[src/rtl/irq_pkg.sv]
// ---------------------------------------------------------------------------
// irq_pkg
//   Shared definitions for the interrupt controller: source count, CPU bus
//   register map and the request FSM state encoding.
// ---------------------------------------------------------------------------
package irq_pkg;

    localparam int NUM_SRC = 32;

    // Each region is four consecutive bytes; byte b of a region lives at BASE+b.
    localparam logic [23:0] ADDR_PRIO_BASE = 24'h00_2020;
    localparam logic [23:0] ADDR_EN_BASE   = 24'h00_2024;
    localparam logic [23:0] ADDR_ACT_BASE  = 24'h00_2028;

    typedef enum logic [1:0] {
        ST_IDLE     = 2'd0,
        ST_REQ      = 2'd1,
        ST_WAIT_CLR = 2'd2
    } irq_state_e;

endpackage

[src/rtl/irq_prio_encoder.sv]
// ---------------------------------------------------------------------------
// irq_prio_encoder
//   Combinational winner select among candidate interrupt sources.
//   The highest priority value wins; on equal priority the lowest index wins.
//
//   Ports:
//     cand      - one bit per source, 1 = source is eligible
//     prio      - 2-bit priority of each source
//     any_valid - at least one candidate present
//     win_idx   - index of the winning source (0 when none)
// ---------------------------------------------------------------------------
module irq_prio_encoder #(
    parameter int NUM_SRC = 32,
    parameter int IDX_W   = $clog2(NUM_SRC)
) (
    input  logic [NUM_SRC-1:0]      cand,
    input  logic [NUM_SRC-1:0][1:0] prio,
    output logic                    any_valid,
    output logic [IDX_W-1:0]        win_idx
);

    logic [1:0] best;

    // Scan from the top index down; '>=' lets a lower index replace an
    // equal-priority winner, which yields the lowest index on ties.
    always_comb begin
        any_valid = 1'b0;
        win_idx   = '0;
        best      = '0;
        for (int n = NUM_SRC - 1; n >= 0; n--) begin
            if (cand[n] && (!any_valid || prio[n] >= best)) begin
                any_valid = 1'b1;
                win_idx   = IDX_W'(n);
                best      = prio[n];
            end
        end
    end

endmodule

[src/rtl/irq_controller.sv]
// ---------------------------------------------------------------------------
// irq_controller
//   Interrupt controller for 32 level-pulse sources. Each source is
//   synchronized, rising-edge detected and latched into an active flag.
//   Sources are filtered by enable and a per-group (4 sources) priority
//   against the CPU mask level; the winner is presented to the CPU with a
//   req/ack handshake.
//
//   Ports:
//     clk, reset, clk_ce     - clock, async active-high reset, clock enable
//     bus_write, bus_read    - CPU bus strobes
//     bus_address_in[23:0]   - CPU address
//     bus_data_in[7:0]       - write data
//     bus_data_out[7:0]      - read data (combinational, 0 when unmapped)
//     irq_sources[31:0]      - peripheral interrupt pulses
//     cpu_level[1:0]         - current CPU interrupt mask level
//     irq_req, irq_vector    - request and latched source index to CPU
//     irq_ack                - CPU acknowledge
//
//   Register map (byte wide, little-endian within each 32-bit register):
//     0x2020..0x2023 priority, 2 bits per group of 4 sources
//                    (bytes 0x2022/0x2023 are plain storage, no groups)
//     0x2024..0x2027 enable
//     0x2028..0x202B active, write-1-to-clear
// ---------------------------------------------------------------------------
module irq_controller #(
    parameter int NUM_SRC = irq_pkg::NUM_SRC
) (
    input  logic                       clk,
    input  logic                       reset,
    input  logic                       clk_ce,
    input  logic                       bus_write,
    input  logic                       bus_read,
    input  logic [23:0]                bus_address_in,
    input  logic [7:0]                 bus_data_in,
    output logic [7:0]                 bus_data_out,
    input  logic [NUM_SRC-1:0]         irq_sources,
    input  logic [1:0]                 cpu_level,
    output logic                       irq_req,
    output logic [$clog2(NUM_SRC)-1:0] irq_vector,
    input  logic                       irq_ack
);

    import irq_pkg::*;

    localparam int IDX_W = $clog2(NUM_SRC);

    logic [NUM_SRC-1:0] sync1_q, sync1_d;
    logic [NUM_SRC-1:0] sync2_q, sync2_d;
    logic [NUM_SRC-1:0] prev_q, prev_d;
    logic [1:0]         arm_cnt_q, arm_cnt_d;
    logic [31:0]        prio_q, prio_d;
    logic [NUM_SRC-1:0] enable_q, enable_d;
    logic [NUM_SRC-1:0] active_q, active_d;
    irq_state_e         state_q, state_d;
    logic [IDX_W-1:0]   vec_q, vec_d;

    logic [NUM_SRC-1:0]      rise;
    logic [NUM_SRC-1:0]      clr_mask;
    logic [NUM_SRC-1:0][1:0] prio_src;
    logic [NUM_SRC-1:0]      cand;
    logic                    win_any;
    logic [IDX_W-1:0]        win_idx;
    logic [7:0]              rd_data;

    // -----------------------------------------------------------------------
    // State registers
    // -----------------------------------------------------------------------
    always_ff @(posedge clk or posedge reset) begin
        if (reset) begin
            sync1_q   <= '0;
            sync2_q   <= '0;
            prev_q    <= '0;
            arm_cnt_q <= '0;
            prio_q    <= '0;
            enable_q  <= '0;
            active_q  <= '0;
            state_q   <= ST_IDLE;
            vec_q     <= '0;
        end else if (clk_ce) begin
            sync1_q   <= sync1_d;
            sync2_q   <= sync2_d;
            prev_q    <= prev_d;
            arm_cnt_q <= arm_cnt_d;
            prio_q    <= prio_d;
            enable_q  <= enable_d;
            active_q  <= active_d;
            state_q   <= state_d;
            vec_q     <= vec_d;
        end
    end

    // -----------------------------------------------------------------------
    // Synchronizer and edge detect
    // -----------------------------------------------------------------------
    // After reset the chain holds zeros, so a source that is already high
    // would look like a rising edge. Edge detection stays off until three
    // enabled cycles have passed and prev_q holds a genuinely sampled value.
    always_comb begin
        sync1_d   = irq_sources;
        sync2_d   = sync1_q;
        prev_d    = sync2_q;
        arm_cnt_d = (arm_cnt_q == 2'd3) ? arm_cnt_q : arm_cnt_q + 2'd1;
        rise      = (arm_cnt_q == 2'd3) ? (sync2_q & ~prev_q) : '0;
    end

    // -----------------------------------------------------------------------
    // Register writes
    // -----------------------------------------------------------------------
    always_comb begin
        prio_d   = prio_q;
        enable_d = enable_q;
        clr_mask = '0;
        if (bus_write) begin
            for (int b = 0; b < 4; b++) begin
                if (bus_address_in == ADDR_PRIO_BASE + 24'(b))
                    prio_d[8*b +: 8] = bus_data_in;
                if (bus_address_in == ADDR_EN_BASE + 24'(b))
                    enable_d[8*b +: 8] = bus_data_in;
                if (bus_address_in == ADDR_ACT_BASE + 24'(b))
                    clr_mask[8*b +: 8] = bus_data_in;
            end
        end
        // Set is applied after clear so a same-cycle edge is never lost.
        active_d = (active_q & ~clr_mask) | rise;
    end

    // -----------------------------------------------------------------------
    // Register reads
    // -----------------------------------------------------------------------
    always_comb begin
        rd_data = 8'h00;
        for (int b = 0; b < 4; b++) begin
            if (bus_address_in == ADDR_PRIO_BASE + 24'(b))
                rd_data = prio_q[8*b +: 8];
            if (bus_address_in == ADDR_EN_BASE + 24'(b))
                rd_data = enable_q[8*b +: 8];
            if (bus_address_in == ADDR_ACT_BASE + 24'(b))
                rd_data = active_q[8*b +: 8];
        end
        bus_data_out = bus_read ? rd_data : 8'h00;
    end

    // -----------------------------------------------------------------------
    // Candidate qualification and winner select
    // -----------------------------------------------------------------------
    // Priority 0 can never exceed cpu_level, so it is never eligible.
    always_comb begin
        for (int n = 0; n < NUM_SRC; n++) begin
            prio_src[n] = prio_q[2*(n/4) +: 2];
            cand[n]     = active_q[n] & enable_q[n] & (prio_src[n] > cpu_level);
        end
    end

    irq_prio_encoder #(
        .NUM_SRC (NUM_SRC),
        .IDX_W   (IDX_W)
    ) u_prio_enc (
        .cand      (cand),
        .prio      (prio_src),
        .any_valid (win_any),
        .win_idx   (win_idx)
    );

    // -----------------------------------------------------------------------
    // Request FSM
    // -----------------------------------------------------------------------
    always_comb begin
        state_d = state_q;
        vec_d   = vec_q;
        irq_req = 1'b0;
        case (state_q)
            ST_IDLE: begin
                if (win_any) begin
                    state_d = ST_REQ;
                    vec_d   = win_idx;
                end
            end
            ST_REQ: begin
                irq_req = 1'b1;
                // An ack takes precedence over the source disappearing in
                // the same cycle: the CPU has already committed to it.
                if (irq_ack)
                    state_d = ST_WAIT_CLR;
                else if (!cand[vec_q])
                    state_d = ST_IDLE;
            end
            ST_WAIT_CLR: begin
                if (!active_q[vec_q])
                    state_d = ST_IDLE;
            end
            default: state_d = ST_IDLE;
        endcase
    end

    assign irq_vector = vec_q;

endmodule

[config.mk]
export PLATFORM = asap7
export DESIGN_NAME = irq_controller
export DESIGN_NICKNAME = d
export VERILOG_FILES = /design/src/rtl/irq_pkg.sv /design/src/rtl/irq_prio_encoder.sv /design/src/rtl/irq_controller.sv
export SDC_FILE = /design/constraint.sdc
export NUM_CORES = 1
export LEC_CHECK = 0
export ABC_AREA = 1
export BUFFER_PORTS_ARGS = -buffer_cell BUFx2_ASAP7_75t_R
export CORE_UTILIZATION = 35
export CORNER = BC
export CTS_CLUSTER_SIZE = 30
export DETAILED_ROUTE_END_ITERATION = 7
export SYNTH_ARGS = -nofsm -noshare
export SYNTH_HDL_FRONTEND = slang
export SYNTH_SLANG_ARGS = --single-unit
[constraint.sdc]
# times in ps, capacitances in fF
create_clock -name clk -period 1064 [get_ports clk]
set_clock_uncertainty 15 [all_clocks]
set_input_delay 212.8 -clock clk [delete_from_list [all_inputs] [get_ports clk]]
set_output_delay 212.8 -clock clk [all_outputs]
set_load 2 [all_outputs]
; ---- After elaboration in Yosys (flattened, before gate mapping)
; Index checks and enable logic that the tools add are counted.
[classes]
add_sub_neg = 1
n_lt_le_gt_ge = 40
n_eq_ne = 18
muxes = 124
bitwise = 70
reduce_logical = 105
[ops]
columns = op, count
row1 = $eq 24x14->1 const B, 12
row2 = $mux 5, 32
row3 = $mux 8, 17
row4 = $mux 2, 35
row5 = $and 1x1->1, 64
row6 = $and 32x32->32, 2
row7 = $mux 32, 2
row8 = $not 32->32, 2
row9 = $ge 2x2->1, 31
row10 = $mux 1, 35
row11 = $or 32x32->32, 1
row12 = $logic_and 1x1->1, 31
row13 = $logic_not 1->1, 31
row14 = $logic_or 1x1->1, 31
row15 = $reduce_and 3->1, 9
row16 = $gt 2x2->1, 8
row17 = $bmux 1 s5, 2
row18 = $lt 5x6->1 const B, 1
row19 = $pmux 2 s3, 1
row20 = $eq 2x2->1 const B, 2
row21 = $reduce_and 4->1, 1
row22 = $ne 3x3->1 const B, 1
row23 = $add 2x1->2 const B, 1
row24 = $eq 2x1->1 const B, 1
row25 = other kinds (5), 5
[word_totals]
regBits = 201
in_bits = 72
out_inout_bits = 14
word_cells = 373

; ---- Depth between registers and ports, before layout
; Gate-level depths: netlist of the first run.
[logic_depth]
word_depth = 129
depth_mapped = 43
ltp_nobuf = 42

; ---- By module
; A second synthesis of the first run with hierarchy kept.
[unflattened]
hier_cells = 1695
hier_area_um2 = 206.701
[modules_own_cells]
columns = module, instances, cells_per_inst, area_per_inst_um2, seq_area_each_um2
row1 = irq_controller, 1, 1291, 174.377, 76.195
row2 = irq_prio_encoder, 1, 404, 32.324, 0.000

; ---- Worst setup path before layout of the first run
; OpenSTA, ideal clock, no wires.
[synth_path]
path_kind = input-to-reg
start = input port cpu_level[0]
end = register vec_q[0] (netlist: irq_vector[0])
setup_time_ps = 15.0
t_arrival_ps = 980.1
required_ps = 1034.0
setup_slack_ps = 53.9
cell_stages = 39
path_buffers = 1
path_cell_list = BUFx6f -> NOR2x2 -> AOI21x1 -> AOI21x1 -> OAI21x1 -> NOR2x1 -> AOI21x1 -> OAI21x1 -> NAND2x2 -> NOR2x1 -> OAI21x1 -> AOI21x1 -> NAND2x2 -> NAND3x2 -> NAND2x1 -> AOI21x1 -> AOI21x1 -> OAI21x1 -> [3 not listed] -> AOI21x1 -> OAI21x1 -> AOI21x1 -> AOI21x1 -> OAI21x1 -> NAND3x1 -> AOI21x1 -> AOI21x1 -> OAI21x1 -> NAND2x2 -> INVx2 -> NAND2x1 -> NAND2x1 -> OAI21x1 -> AOI21x1 -> OAI21x1 -> NAND2x1 -> NAND2x1
[synth_between]
elab_chain_len = 128
elab_cells_between_ends = 260
cone_classes = order compare: 39 / mux: 95 / bitwise: 32 / reduce/logical: 94
[synth_lines]
columns = item, line_no
row1 = from (decl), irq_controller.sv:38  ; input logic [1:0] cpu_level,
row2 = $gt 2x2->1, irq_controller.sv:151  ; cand[n] = active_q[n] & enable_q[n] & (prio_src[n] > cpu_level);
row3 = $and 1x1->1, irq_controller.sv:151
row4 = $mux 2 / $mux 1 (equally long branches), irq_prio_encoder.sv:31  ; if (cand[n] && (!any_valid || prio[n] >= best)) begin
row5 = $ge 2x2->1 / $logic_not 1->1 (equally long branches), irq_prio_encoder.sv:31
row6 = $logic_or 1x1->1, irq_prio_encoder.sv:31
row7 = $logic_and 1x1->1, irq_prio_encoder.sv:31
row8 = $mux 2 / $mux 1 (equally long branches), irq_prio_encoder.sv:31
row9 = $ge 2x2->1 / $logic_not 1->1 (equally long branches), irq_prio_encoder.sv:31
row10 = [112 not listed], n/a
row11 = $logic_or 1x1->1, irq_prio_encoder.sv:31
row12 = $logic_and 1x1->1, irq_prio_encoder.sv:31
row13 = $mux 2 / $mux 1 (equally long branches), irq_prio_encoder.sv:31
row14 = $ge 2x2->1 / $logic_not 1->1 (equally long branches), irq_prio_encoder.sv:31
row15 = $logic_or 1x1->1, irq_prio_encoder.sv:31
row16 = $logic_and 1x1->1, irq_prio_encoder.sv:31
row17 = $mux 1, irq_prio_encoder.sv:31
row18 = $reduce_and 3->1 (no source line), n/a
row19 = to (signal assigned), irq_controller.sv:89  ; vec_q <= vec_d;
row20 = to (decl), irq_controller.sv:56  ; logic [IDX_W-1:0] vec_q, vec_d;
; Several ways; a longest one is shown, not always the timed one.
; A chain may end at the register's enable or synchronous reset.

; ---- Worst setup path in the final report of the first run
[layout_path]
start = input port cpu_level[1]
end = register vec_q[1] (netlist: irq_vector[1])
; Same word-level chain as after synthesis.

==> run_results.csv, run 1 <==
group,metric,value,unit
setup_path,critical_path.max_fanout,9,
finish,multi_input_area,94.4,um2
synthesis,synth_flop_cell,"DFFASRHQNx1",
drt,drt-vias-per-instance,7.34,
setup_path,cp.arrival,1050,ps
sta,slew_viol_final,0,
floorplan,die_x,25.1,um
finish,drive_gt1_share,13.2,%
setup_path,path_class,"in2reg",
pwr,p_leak,108,nW
cts,clk_latency,67,ps
synthesis,yosysTopAreaCellShare,40.8,%
drt,vias,13700,
sta,relSlewSlack,23.0,%
sta,max_freq,0.981,GHz
finish,diodes,0,
cts,cts_max_level,1,
pwr,ir_drop,1.76,mV
floorplan,die-area,631,um2
drt,firstDrtPassIters,4,
synthesis,syn_area_per_cell,0.128,um2
drt,routed-wl-m3,2.21,mm
floorplan,rows,85,
finish,register_area,76.2,um2
drt,antenna_left,0,
job,cap_viol_max_count,0,
pwr,total_power,0.775,mW
drt,top_layer_used,"M5",
cts,clockRootBuffer,"BUFx8",
finish,syn2layout_area_growth,10.9,%
outcome,status,"complete, no violations",
global_routing,grtUsageTotal,8.50,%
cts,cts_setup_buffers,0,
cts,cts_resized,0,
sta,setup-violations-final,0,
synthesis,yosysUniqueCellTypes,39,
global_routing,grt_max_degree,115,
floorplan,core,529,um2
sta,worstMarginPinSlew,247,ps
cts,cts_tree,"built",
sta,finalHoldViolations,0,
setup_path,cp-start-kind,"input port",
placement,placed_area,202,um2
drt,wl_m4,432,um
finish,finalInstanceArea,207,um2
global_routing,grt_pass1_wl,6.88,mm
global_routing,grt_pass1_vias,12200,
setup_path,slowest_delay,40,ps
placement,port_buffers,85,
setup_path,end_kind,"flip-flop",
cts,clkSlewWorstSetupHoldPaths,20,ps
placement,place_congestion,0.610,
cts,cts-buffers-inserted,13,
setup_path,cp.required,1095,ps
synthesis,ys_seq_area_share,40.8,%
finish,fill_cells,2612,
setup_path,crit_top_cell,"AOI21x1",
drt,wl_m2,1.80,mm
floorplan,floorplan.initialDensity,35.3,%
placement,hpwl,3.42,mm
drt,drt_wl_total,4.56,mm
synthesis,synth_top_area_cell,"DFFASRHQNx1",
finish,nets,1760,
drt,remaining_drc_errors,0,
hold_path,hold_class,"reg2reg",
sta,fin_crit_sh,95.8,%
synthesis,async_flop_share,100,%
cts,clock_path_buffers,3,
floorplan,die_h,25.1,um
global_routing,overflow,0,
cts,hold_buffers,0,
setup_path,crit_path_top_delay_cell,"OAI21x1",
pwr,power.density,3740,nW/um2
sta,rsz0062_at_grt,"no",
floorplan,ios,86,
synthesis,ys_ff_latch,201,
synthesis,synthCells,1455,
sta,period_needed,1019,ps
synthesis,synth_area_leaders,"DFFASRHQNx1 41%, AO21x1 11%, NOR2x1 9.5%",
synthesis,syn_area,187,um2
cts,clock-sinks,201,
synthesis,yosys_warnings,1,
drt,initialDrtViolationCount,449,
drt,wl_per_cell,2.44,um
## metal layers
metal	GRT usage, %	up-vias
M7	0	-
M1	-	5125
M4	1.73	100
M3	17.3	750
M6	0	0
M2	21.0	7719
M5	1.36	0
## where the power goes
group	leakage, nW	total [mW]	switching, mW	internal [mW]
Combinational	79.4	0.250	0.150	0.100
Clock	4.64	0.222	0.109	0.113
Sequential	23.7	0.302	0.0277	0.274
Total	108	0.775	0.287	0.488
## cell usage in the layout (no fill, tap or decap), types with 2 or more instances in the layout
master and count:
NOR2x1 203, AOI22x1 5, AND2x2 23, BUFx2 85, AND4x1 3, BUFx16f 11
AND3x1 72, AOI21x1 67, OA211x2 3, NAND2x1 84, NOR3x1 5, NAND2x2 8
OA21x2 55, INVx1 228, MAJx2 6, AO21x1 229, BUFx6f 2, INVx2 6
BUFx3 6, OR4x1 6, NOR2x2 2, DFFASRHQNx1 201, AND5x1 3, AO32x1 45
AOI221x1 7, NAND3x1 20, TIEHIx1 201, AO22x1 4, BUFx8 5, OAI21x1 63
AO221x1 23, INVx3 3
## final cells by class
class / instances / area share (%)
tap: 170 / 2.39
tie: 201 / 4.24
multi-input combinational: 943 / 45.6
clock inverter: 6 / 0.521
inverter: 235 / 5.02
clock buffer: 16 / 2.00
sequential: 201 / 36.8
timing repair buffer: 93 / 3.50
## metrics by stage
step	worst slack [ps]	cells	util (%)	hold WS, ps	TNS, ps
2_1_floorplan	53.9	1655	-	27.4	0
3_3_place_gp	8.28	1842	38.1	29.4	0
3_5_place_dp	-8.51	1842	38.1	30.1	-32.8
4_1_cts	54.1	1864	39.1	28.5	0
5_1_grt	6.85	1865	39.2	29.6	0
6_report	44.5	1865	39.2	27.2	0
## worst max-delay path: cells and delay by family
| family | cells | cell delay, ps |
|---|---|---|
| buffers and inverters | 2 | 24 |
| AOI/OAI and AO/OA | 23 | 548 |
| and+or+nand+nor | 14 | 250 |
## state kept, by name, summed over array words and instances, names as in the netlist
register    cells
sync1_q        32
irq_vector      5
prev_d         32
state_q         2
prev_q         32
active_q       32
arm_cnt_q       2
prio_q         32
enable_q       32
## kinds of logic after synthesis
family,Yosys count,synth area share (%)
buf+inv,310,8.70
compound gates,503,28.2
xor+xnor,1,0.0858
fa+ha+maj,6,0.421
simple gates,433,21.8
other cells,1,0.0234
flops,201,40.8
## synthesized netlist by cell type, types with 2 or more instances
master         n
BUFx2         63
NAND2x1       84
AND4x1         3
OA211x2        3
DFFASRHQNx1  201
OAI21x1       63
AOI22x1        5
AO22x1         4
NOR2x2         2
AO32x1        45
OR4x1          6
MAJx2          6
AO21x1       229
AND2x2        23
AND5x1         3
AOI221x1       7
OA21x2        55
AND3x1        72
BUFx4          3
INVx1        230
AOI21x1       67
BUFx3          4
NOR3x1         5
NAND3x1       20
BUFx6f         3
AO221x1       23
INVx2          5
NAND2x2        8
NOR2x1       203
## path summary, 6_finish.rpt
path	startpoint	cells past startpoint	endpoint	slack (ps)
worst max-delay path	cpu_level[1]	39	irq_vector[1]	45
worst min-delay path	prev_d[8]	2	prev_q[8]	27
worst max register to register	prio_q[15]	38	irq_vector[1]	144
worst min register to register	prev_d[8]	2	prev_q[8]	27
max in group asynchronous	reset	4	prio_q[10]	737
min in group asynchronous	reset	2	sync1_q[2]	144
(Power assumes the default switching activity.)
==> inputs of run 2 (changes only) <==
--- a/config.mk
+++ b/config.mk
@@ -7,10 +7,13 @@
 export LEC_CHECK = 0
 export ABC_AREA = 1
 export BUFFER_PORTS_ARGS = -buffer_cell BUFx2_ASAP7_75t_R
+export CELL_PAD_IN_SITES_DETAIL_PLACEMENT = 1
+export CELL_PAD_IN_SITES_GLOBAL_PLACEMENT = 1
 export CORE_UTILIZATION = 35
 export CORNER = BC
 export CTS_CLUSTER_SIZE = 30
 export DETAILED_ROUTE_END_ITERATION = 7
+export PLACE_DENSITY = 0.69
 export SYNTH_ARGS = -nofsm -noshare
 export SYNTH_HDL_FRONTEND = slang
 export SYNTH_SLANG_ARGS = --single-unit
==> run 2 against run 1 <==
- die area stayed put
- total power up 1.0%
- hold slack improved by 0.069 ps
- sequential cell count unchanged
- first-iteration DRC count decreased by 20%
- clock-buffer cell count up 1
==> run_results.csv, run 2 (synthesis results as in run 1) <==
group,metric,value,unit
finish,nets,1760,
hold_path,whs_path_depth,1,
cts,clock-sinks,201,
drt,drt_wl_total,4.90,mm
cts,cts_setup_buffers,0,
floorplan,die_x,25.1,um
outcome,status,"complete, no violations",
setup_path,end_kind,"flip-flop",
cts,clockRootBuffer,"BUFx8",
setup_path,critPathLaunch,"cpu_level[1]",
cts,cts_resized,0,
global_routing,grtUsageTotal,9.11,%
floorplan,die-area,631,um2
finish,finalInstanceArea,207,um2
floorplan,ios,86,
drt,drt-vias-per-instance,7.48,
placement,place_congestion,0.621,
setup_path,crit_top_cell,"AOI21x1",
setup_path,cp.arrival,1045,ps
cts,clk_latency,62,ps
placement,placed_area,202,um2
floorplan,die_h,25.1,um
drt,vias,13900,
sta,setup-violations-final,0,
placement,hpwl,3.70,mm
finish,layout_common_cells,"229 x AO21x1, 228 x INVx1, 203 x NOR2x1, 201 x DFFASRHQNx1, 201 x TIEHIx1",
drt,wl_per_cell,2.63,um
global_routing,overflow,0,
cts,hold_buffers,0,
setup_path,path_class,"in2reg",
finish,final_common_cell,"AO21x1",
setup_path,worst-r2r-cell-count,41,
finish,drive_gt1_share,13.1,%
cts,cts_tree,"built",
floorplan,rows,85,
cts,clock_path_buffers,3,
floorplan,core,529,um2
setup_path,critPathTopFamily,"compound AO/OA/AOI/OAI gates",
setup_path,r2r_start,"prio_q[15]",
pwr,p_leak,108,nW
setup_path,critical_path.max_fanout,8,
pwr,ir_drop,1.56,mV
sta,relSlewSlack,6.23,%
cts,cts_max_level,1,
floorplan,floorplan.initialDensity,35.3,%
drt,firstDrtPassIters,4,
hold_path,hold_start,"prev_q[1]",
sta,max_freq,0.984,GHz
job,cap_viol_max_count,0,
hold_path,hold_class,"reg2reg",
setup_path,crit_path_top_delay_cell,"OAI21x1",
drt,antenna_left,0,
sta,fin_crit_sh,95.5,%
sta,worstMarginPinSlew,300,ps
finish,syn2layout_area_growth,10.9,%
drt,remaining_drc_errors,0,
setup_path,path_depth,42,
global_routing,grt_max_degree,129,
sta,finalHoldViolations,0,
cts,cts-buffers-inserted,13,
setup_path,slowest_delay,37,ps
setup_path,worst-path-buf-inv,4,
setup_path,cp-start-kind,"input port",
finish,diodes,0,
cts,clkSlewWorstSetupHoldPaths,18,ps
sta,rsz0062_at_grt,"no",
global_routing,grt_pass1_vias,12700,
sta,slew_viol_final,0,
placement,port_buffers,85,
pwr,power.density,3770,nW/um2
global_routing,grt_pass1_wl,7.32,mm
sta,period_needed,1017,ps
drt,initialDrtViolationCount,360,
pwr,total_power,0.783,mW
setup_path,cp.required,1093,ps
run 2: cell types whose count changed in the layout (fill, tap and decap cells not counted):
cell and change:
INVx5 +1, BUFx2 -1, BUFx16f -1, BUFx3 +1, INVx3 -2, CKINVDCx8 +1
CKINVDCx11 -1, CKINVDCx6p67 +1, INVx8 -1, BUFx8 +2, INVx4 -1
run 2: worst register-to-register path, delay by kind of cell, from the launching register on:
| kind | cells | stage delay (ps) |
|---|---|---|
| DFF | 1 | 62 |
| and+or+nand+nor | 15 | 270 |
| AOI/OAI and AO/OA | 23 | 515 |
| buffers and inverters | 3 | 42 |
run 2: final timing paths:
| kind | endpoint | slack, ps |
|---|---|---|
| min in group asynchronous | sync1_q[7] | 168 |
| worst min register to register | active_q[1] | 27 |
| max in group asynchronous | enable_q[28] | 713 |
| worst min-delay path | active_q[1] | 27 |
| worst max register to register | irq_vector[0] | 145 |
| worst max-delay path | irq_vector[0] | 47 |
run 2: final cells by class:
class	instances	area, um2
Tie cell	201	8.79
Fill cell	3264	322
Timing Repair Buffer	93	7.03
Tap cell	170	4.96
Multi-Input combinational cell	943	94.4
Clock buffer	17	4.43
Sequential cell	201	76.2
Clock inverter	4	1.09
Inverter	235	10.4
run 2: per-layer routing:
metal  track usage, %  wire length [um]
M2               21.5              1930
M3               19.8              2530
M4               1.30               340
M5               1.31               100
M6                  0                 0
M7                  0                 0
run 2: stage by stage:
stage	setup WS, ps	hold slack (ps)	instances	TNS [ps]	util, %
final	47.5	27.2	1864	0	39.2
after detailed placement	-5.62	30.7	1843	-15.1	38.1
after floorplan	53.9	27.4	1655	0	-
after CTS	56.2	28.4	1864	0	39.2
after global placement	18.2	30.1	1843	0	38.1
after global routing	12.7	29.2	1864	0	39.2
run 2: power by group:
group          switching [mW]  leakage, nW  internal (mW)
Combinational           0.153         79.2         0.0998
Clock                   0.107         4.76          0.119
Sequential             0.0287         23.7          0.275
Total                   0.289          108          0.494
==> inputs of run 3 (changes only) <==
--- a/config.mk
+++ b/config.mk
@@ -9,8 +9,10 @@
 export BUFFER_PORTS_ARGS = -buffer_cell BUFx2_ASAP7_75t_R
 export CELL_PAD_IN_SITES_DETAIL_PLACEMENT = 1
 export CELL_PAD_IN_SITES_GLOBAL_PLACEMENT = 1
+export CORE_ASPECT_RATIO = 0.7
 export CORE_UTILIZATION = 35
 export CORNER = BC
+export CTS_BUF_LIST = BUFx8_ASAP7_75t_R
 export CTS_CLUSTER_SIZE = 30
 export DETAILED_ROUTE_END_ITERATION = 7
 export PLACE_DENSITY = 0.69
==> run 3 against run 2 <==
- sequential cell count stayed put
- register-to-register slack better by 12 ps
- die area is 0.23% higher
- hold slack better by 2.0 ps
- wire length is 8.5% higher
- utilization hardly changed
- critical path type unchanged
- critical endpoint is now irq_vector[1]
- highest routed layer unchanged
==> run_results.csv, run 3 (synthesis results as in run 1) <==
group,metric,value,unit
global_routing,grt_pass1_vias,13100,
cts,clkSlewWorstSetupHoldPaths,11,ps
setup_path,reg2reg_slack,157,ps
sta,max_freq,0.979,GHz
setup_path,crit_top_cell,"AOI21x1",
sta,setup-violations-final,0,
global_routing,grt_max_degree,87,
finish,syn2layout_area_growth,10.8,%
sta,worstMarginPinSlew,202,ps
finish,drive_gt1_share,13.6,%
drt,initialDrtViolationCount,399,
sta,slew_viol_final,0,
drt,wl_per_cell,2.82,um
placement,port_buffers,85,
cts,hold_buffers,0,
cts,clk_latency,64,ps
setup_path,cp.arrival,1054,ps
sta,period_needed,1022,ps
pwr,power.density,3720,nW/um2
cts,clock-sinks,201,
setup_path,crit_path_top_delay_cell,"OAI21x1",
finish,layout_common_cells,"234 x INVx1, 229 x AO21x1, 203 x NOR2x1, 201 x DFFASRHQNx1, 201 x TIEHIx1",
drt,firstDrtPassIters,4,
sta,relSlewSlack,36.9,%
placement,place_congestion,0.628,
cts,clockRootBuffer,"BUFx8",
pwr,ir_drop,1.14,mV
drt,antenna_left,0,
placement,place_inst,1853,
sta,finalHoldViolations,0,
finish,diodes,0,
cts,cts_setup_buffers,0,
finish,utilization,39.2,%
hold_path,hold_class,"reg2reg",
cts,clock_path_buffers,3,
pwr,p_leak,107,nW
setup_path,cp-start-kind,"input port",
floorplan,core,529,um2
finish,fill_cells,3301,
sta,tns,0,ps
floorplan,die_x,29.6,um
drt,drt-vias-per-instance,7.75,
drt,vias,14600,
cts,cts_resized,0,
setup_path,end_kind,"flip-flop",
floorplan,rows,71,
setup_path,slowest_delay,37,ps
finish,instances_no_fill,1889,
pwr,total_power,0.771,mW
floorplan,ios,86,
finish,nets,1773,
setup_path,path_class,"in2reg",
setup_path,critical_path.max_fanout,11,
floorplan,die-area,632,um2
cts,cts_tree,"built",
finish,final_common_cell,"INVx1",
cts,cts_max_level,1,
job,cap_viol_max_count,0,
sta,rsz0062_at_grt,"no",
cts,cts-buffers-inserted,24,
floorplan,die_h,21.3,um
floorplan,floorplan.initialDensity,35.3,%
drt,drt_wl_total,5.32,mm
drt,remaining_drc_errors,0,
setup_path,cp.required,1097,ps
global_routing,grt_pass1_wl,7.83,mm
outcome,status,"complete, no violations",
placement,hpwl,4.08,mm
sta,fin_crit_sh,96.0,%
global_routing,overflow,0,
global_routing,grtUsageTotal,10.0,%
==> run 3: cell types whose count changed in the layout (fill, tap and decap cells not counted) <==
cell	delta
BUFx8	+19
BUFx16f	-10
INVx1	+6
BUFx3	+4
BUFx6f	-2
INVx2	+2
INVx4	+2
CKINVDCx5p33	-1
CKINVDCx6p67	-1
CKINVDCx8	-1
INVx5	-1
==> run 3: critical path, delay by kind of cell <==
family	cells	cell delay, ps
AOI/OAI and AO/OA	23	497
and+or+nand+nor	15	258
buffers and inverters	4	70
==> run 3: layout make-up <==
| type | instances | area, um2 | area share (%) |
|---|---|---|---|
| sequential | 201 | 76.2 | 36.8 |
| clock buffer | 26 | 4.55 | 2.20 |
| clock inverter | 10 | 0.554 | 0.267 |
| tap | 178 | 5.19 | 2.50 |
| multi-input combinational | 943 | 94.4 | 45.6 |
| inverter | 235 | 10.4 | 5.02 |
| tie | 201 | 8.79 | 4.24 |
| timing repair buffer | 95 | 7.09 | 3.42 |
==> run 3: through the flow <==
step	setup slack (ps)	hold slack [ps]	cell area (um2)
floorplan	53.9	27.4	196
global placement	13.1	29.9	202
detailed placement	-7.04	30.7	202
CTS	59.6	29.8	207
global route	15.6	31.4	207
finish	42.4	29.3	207
==> run 3: layer usage <==
layer / vias to the layer above / wire (um) / global-route usage (%)
M1: 5154 / - / -
M3: 954 / 2290 / 17.8
M2: 8406 / 2230 / 26.5
M7: - / 0 / 0
M6: 0 / 0 / 0
M4: 120 / 669 / 3.66
M5: 0 / 123 / 1.46
==> run 3: path summary, 6_finish.rpt <==
check,from,to,cells after the start
worst min-delay path,prev_q[22],active_q[22],1
worst max register to register,prio_q[15],irq_vector[1],41
max in group asynchronous,reset,irq_vector[4],3
min in group asynchronous,reset,sync1_q[11],2
worst max-delay path,cpu_level[1],irq_vector[1],42
worst min register to register,prev_q[22],active_q[22],1
==> run 3: report_power, final <==
| group | internal [mW] | switching, mW | total (mW) |
|---|---|---|---|
| clock network | 0.113 | 0.103 | 0.216 |
| registers | 0.275 | 0.0282 | 0.303 |
| logic | 0.0989 | 0.153 | 0.252 |
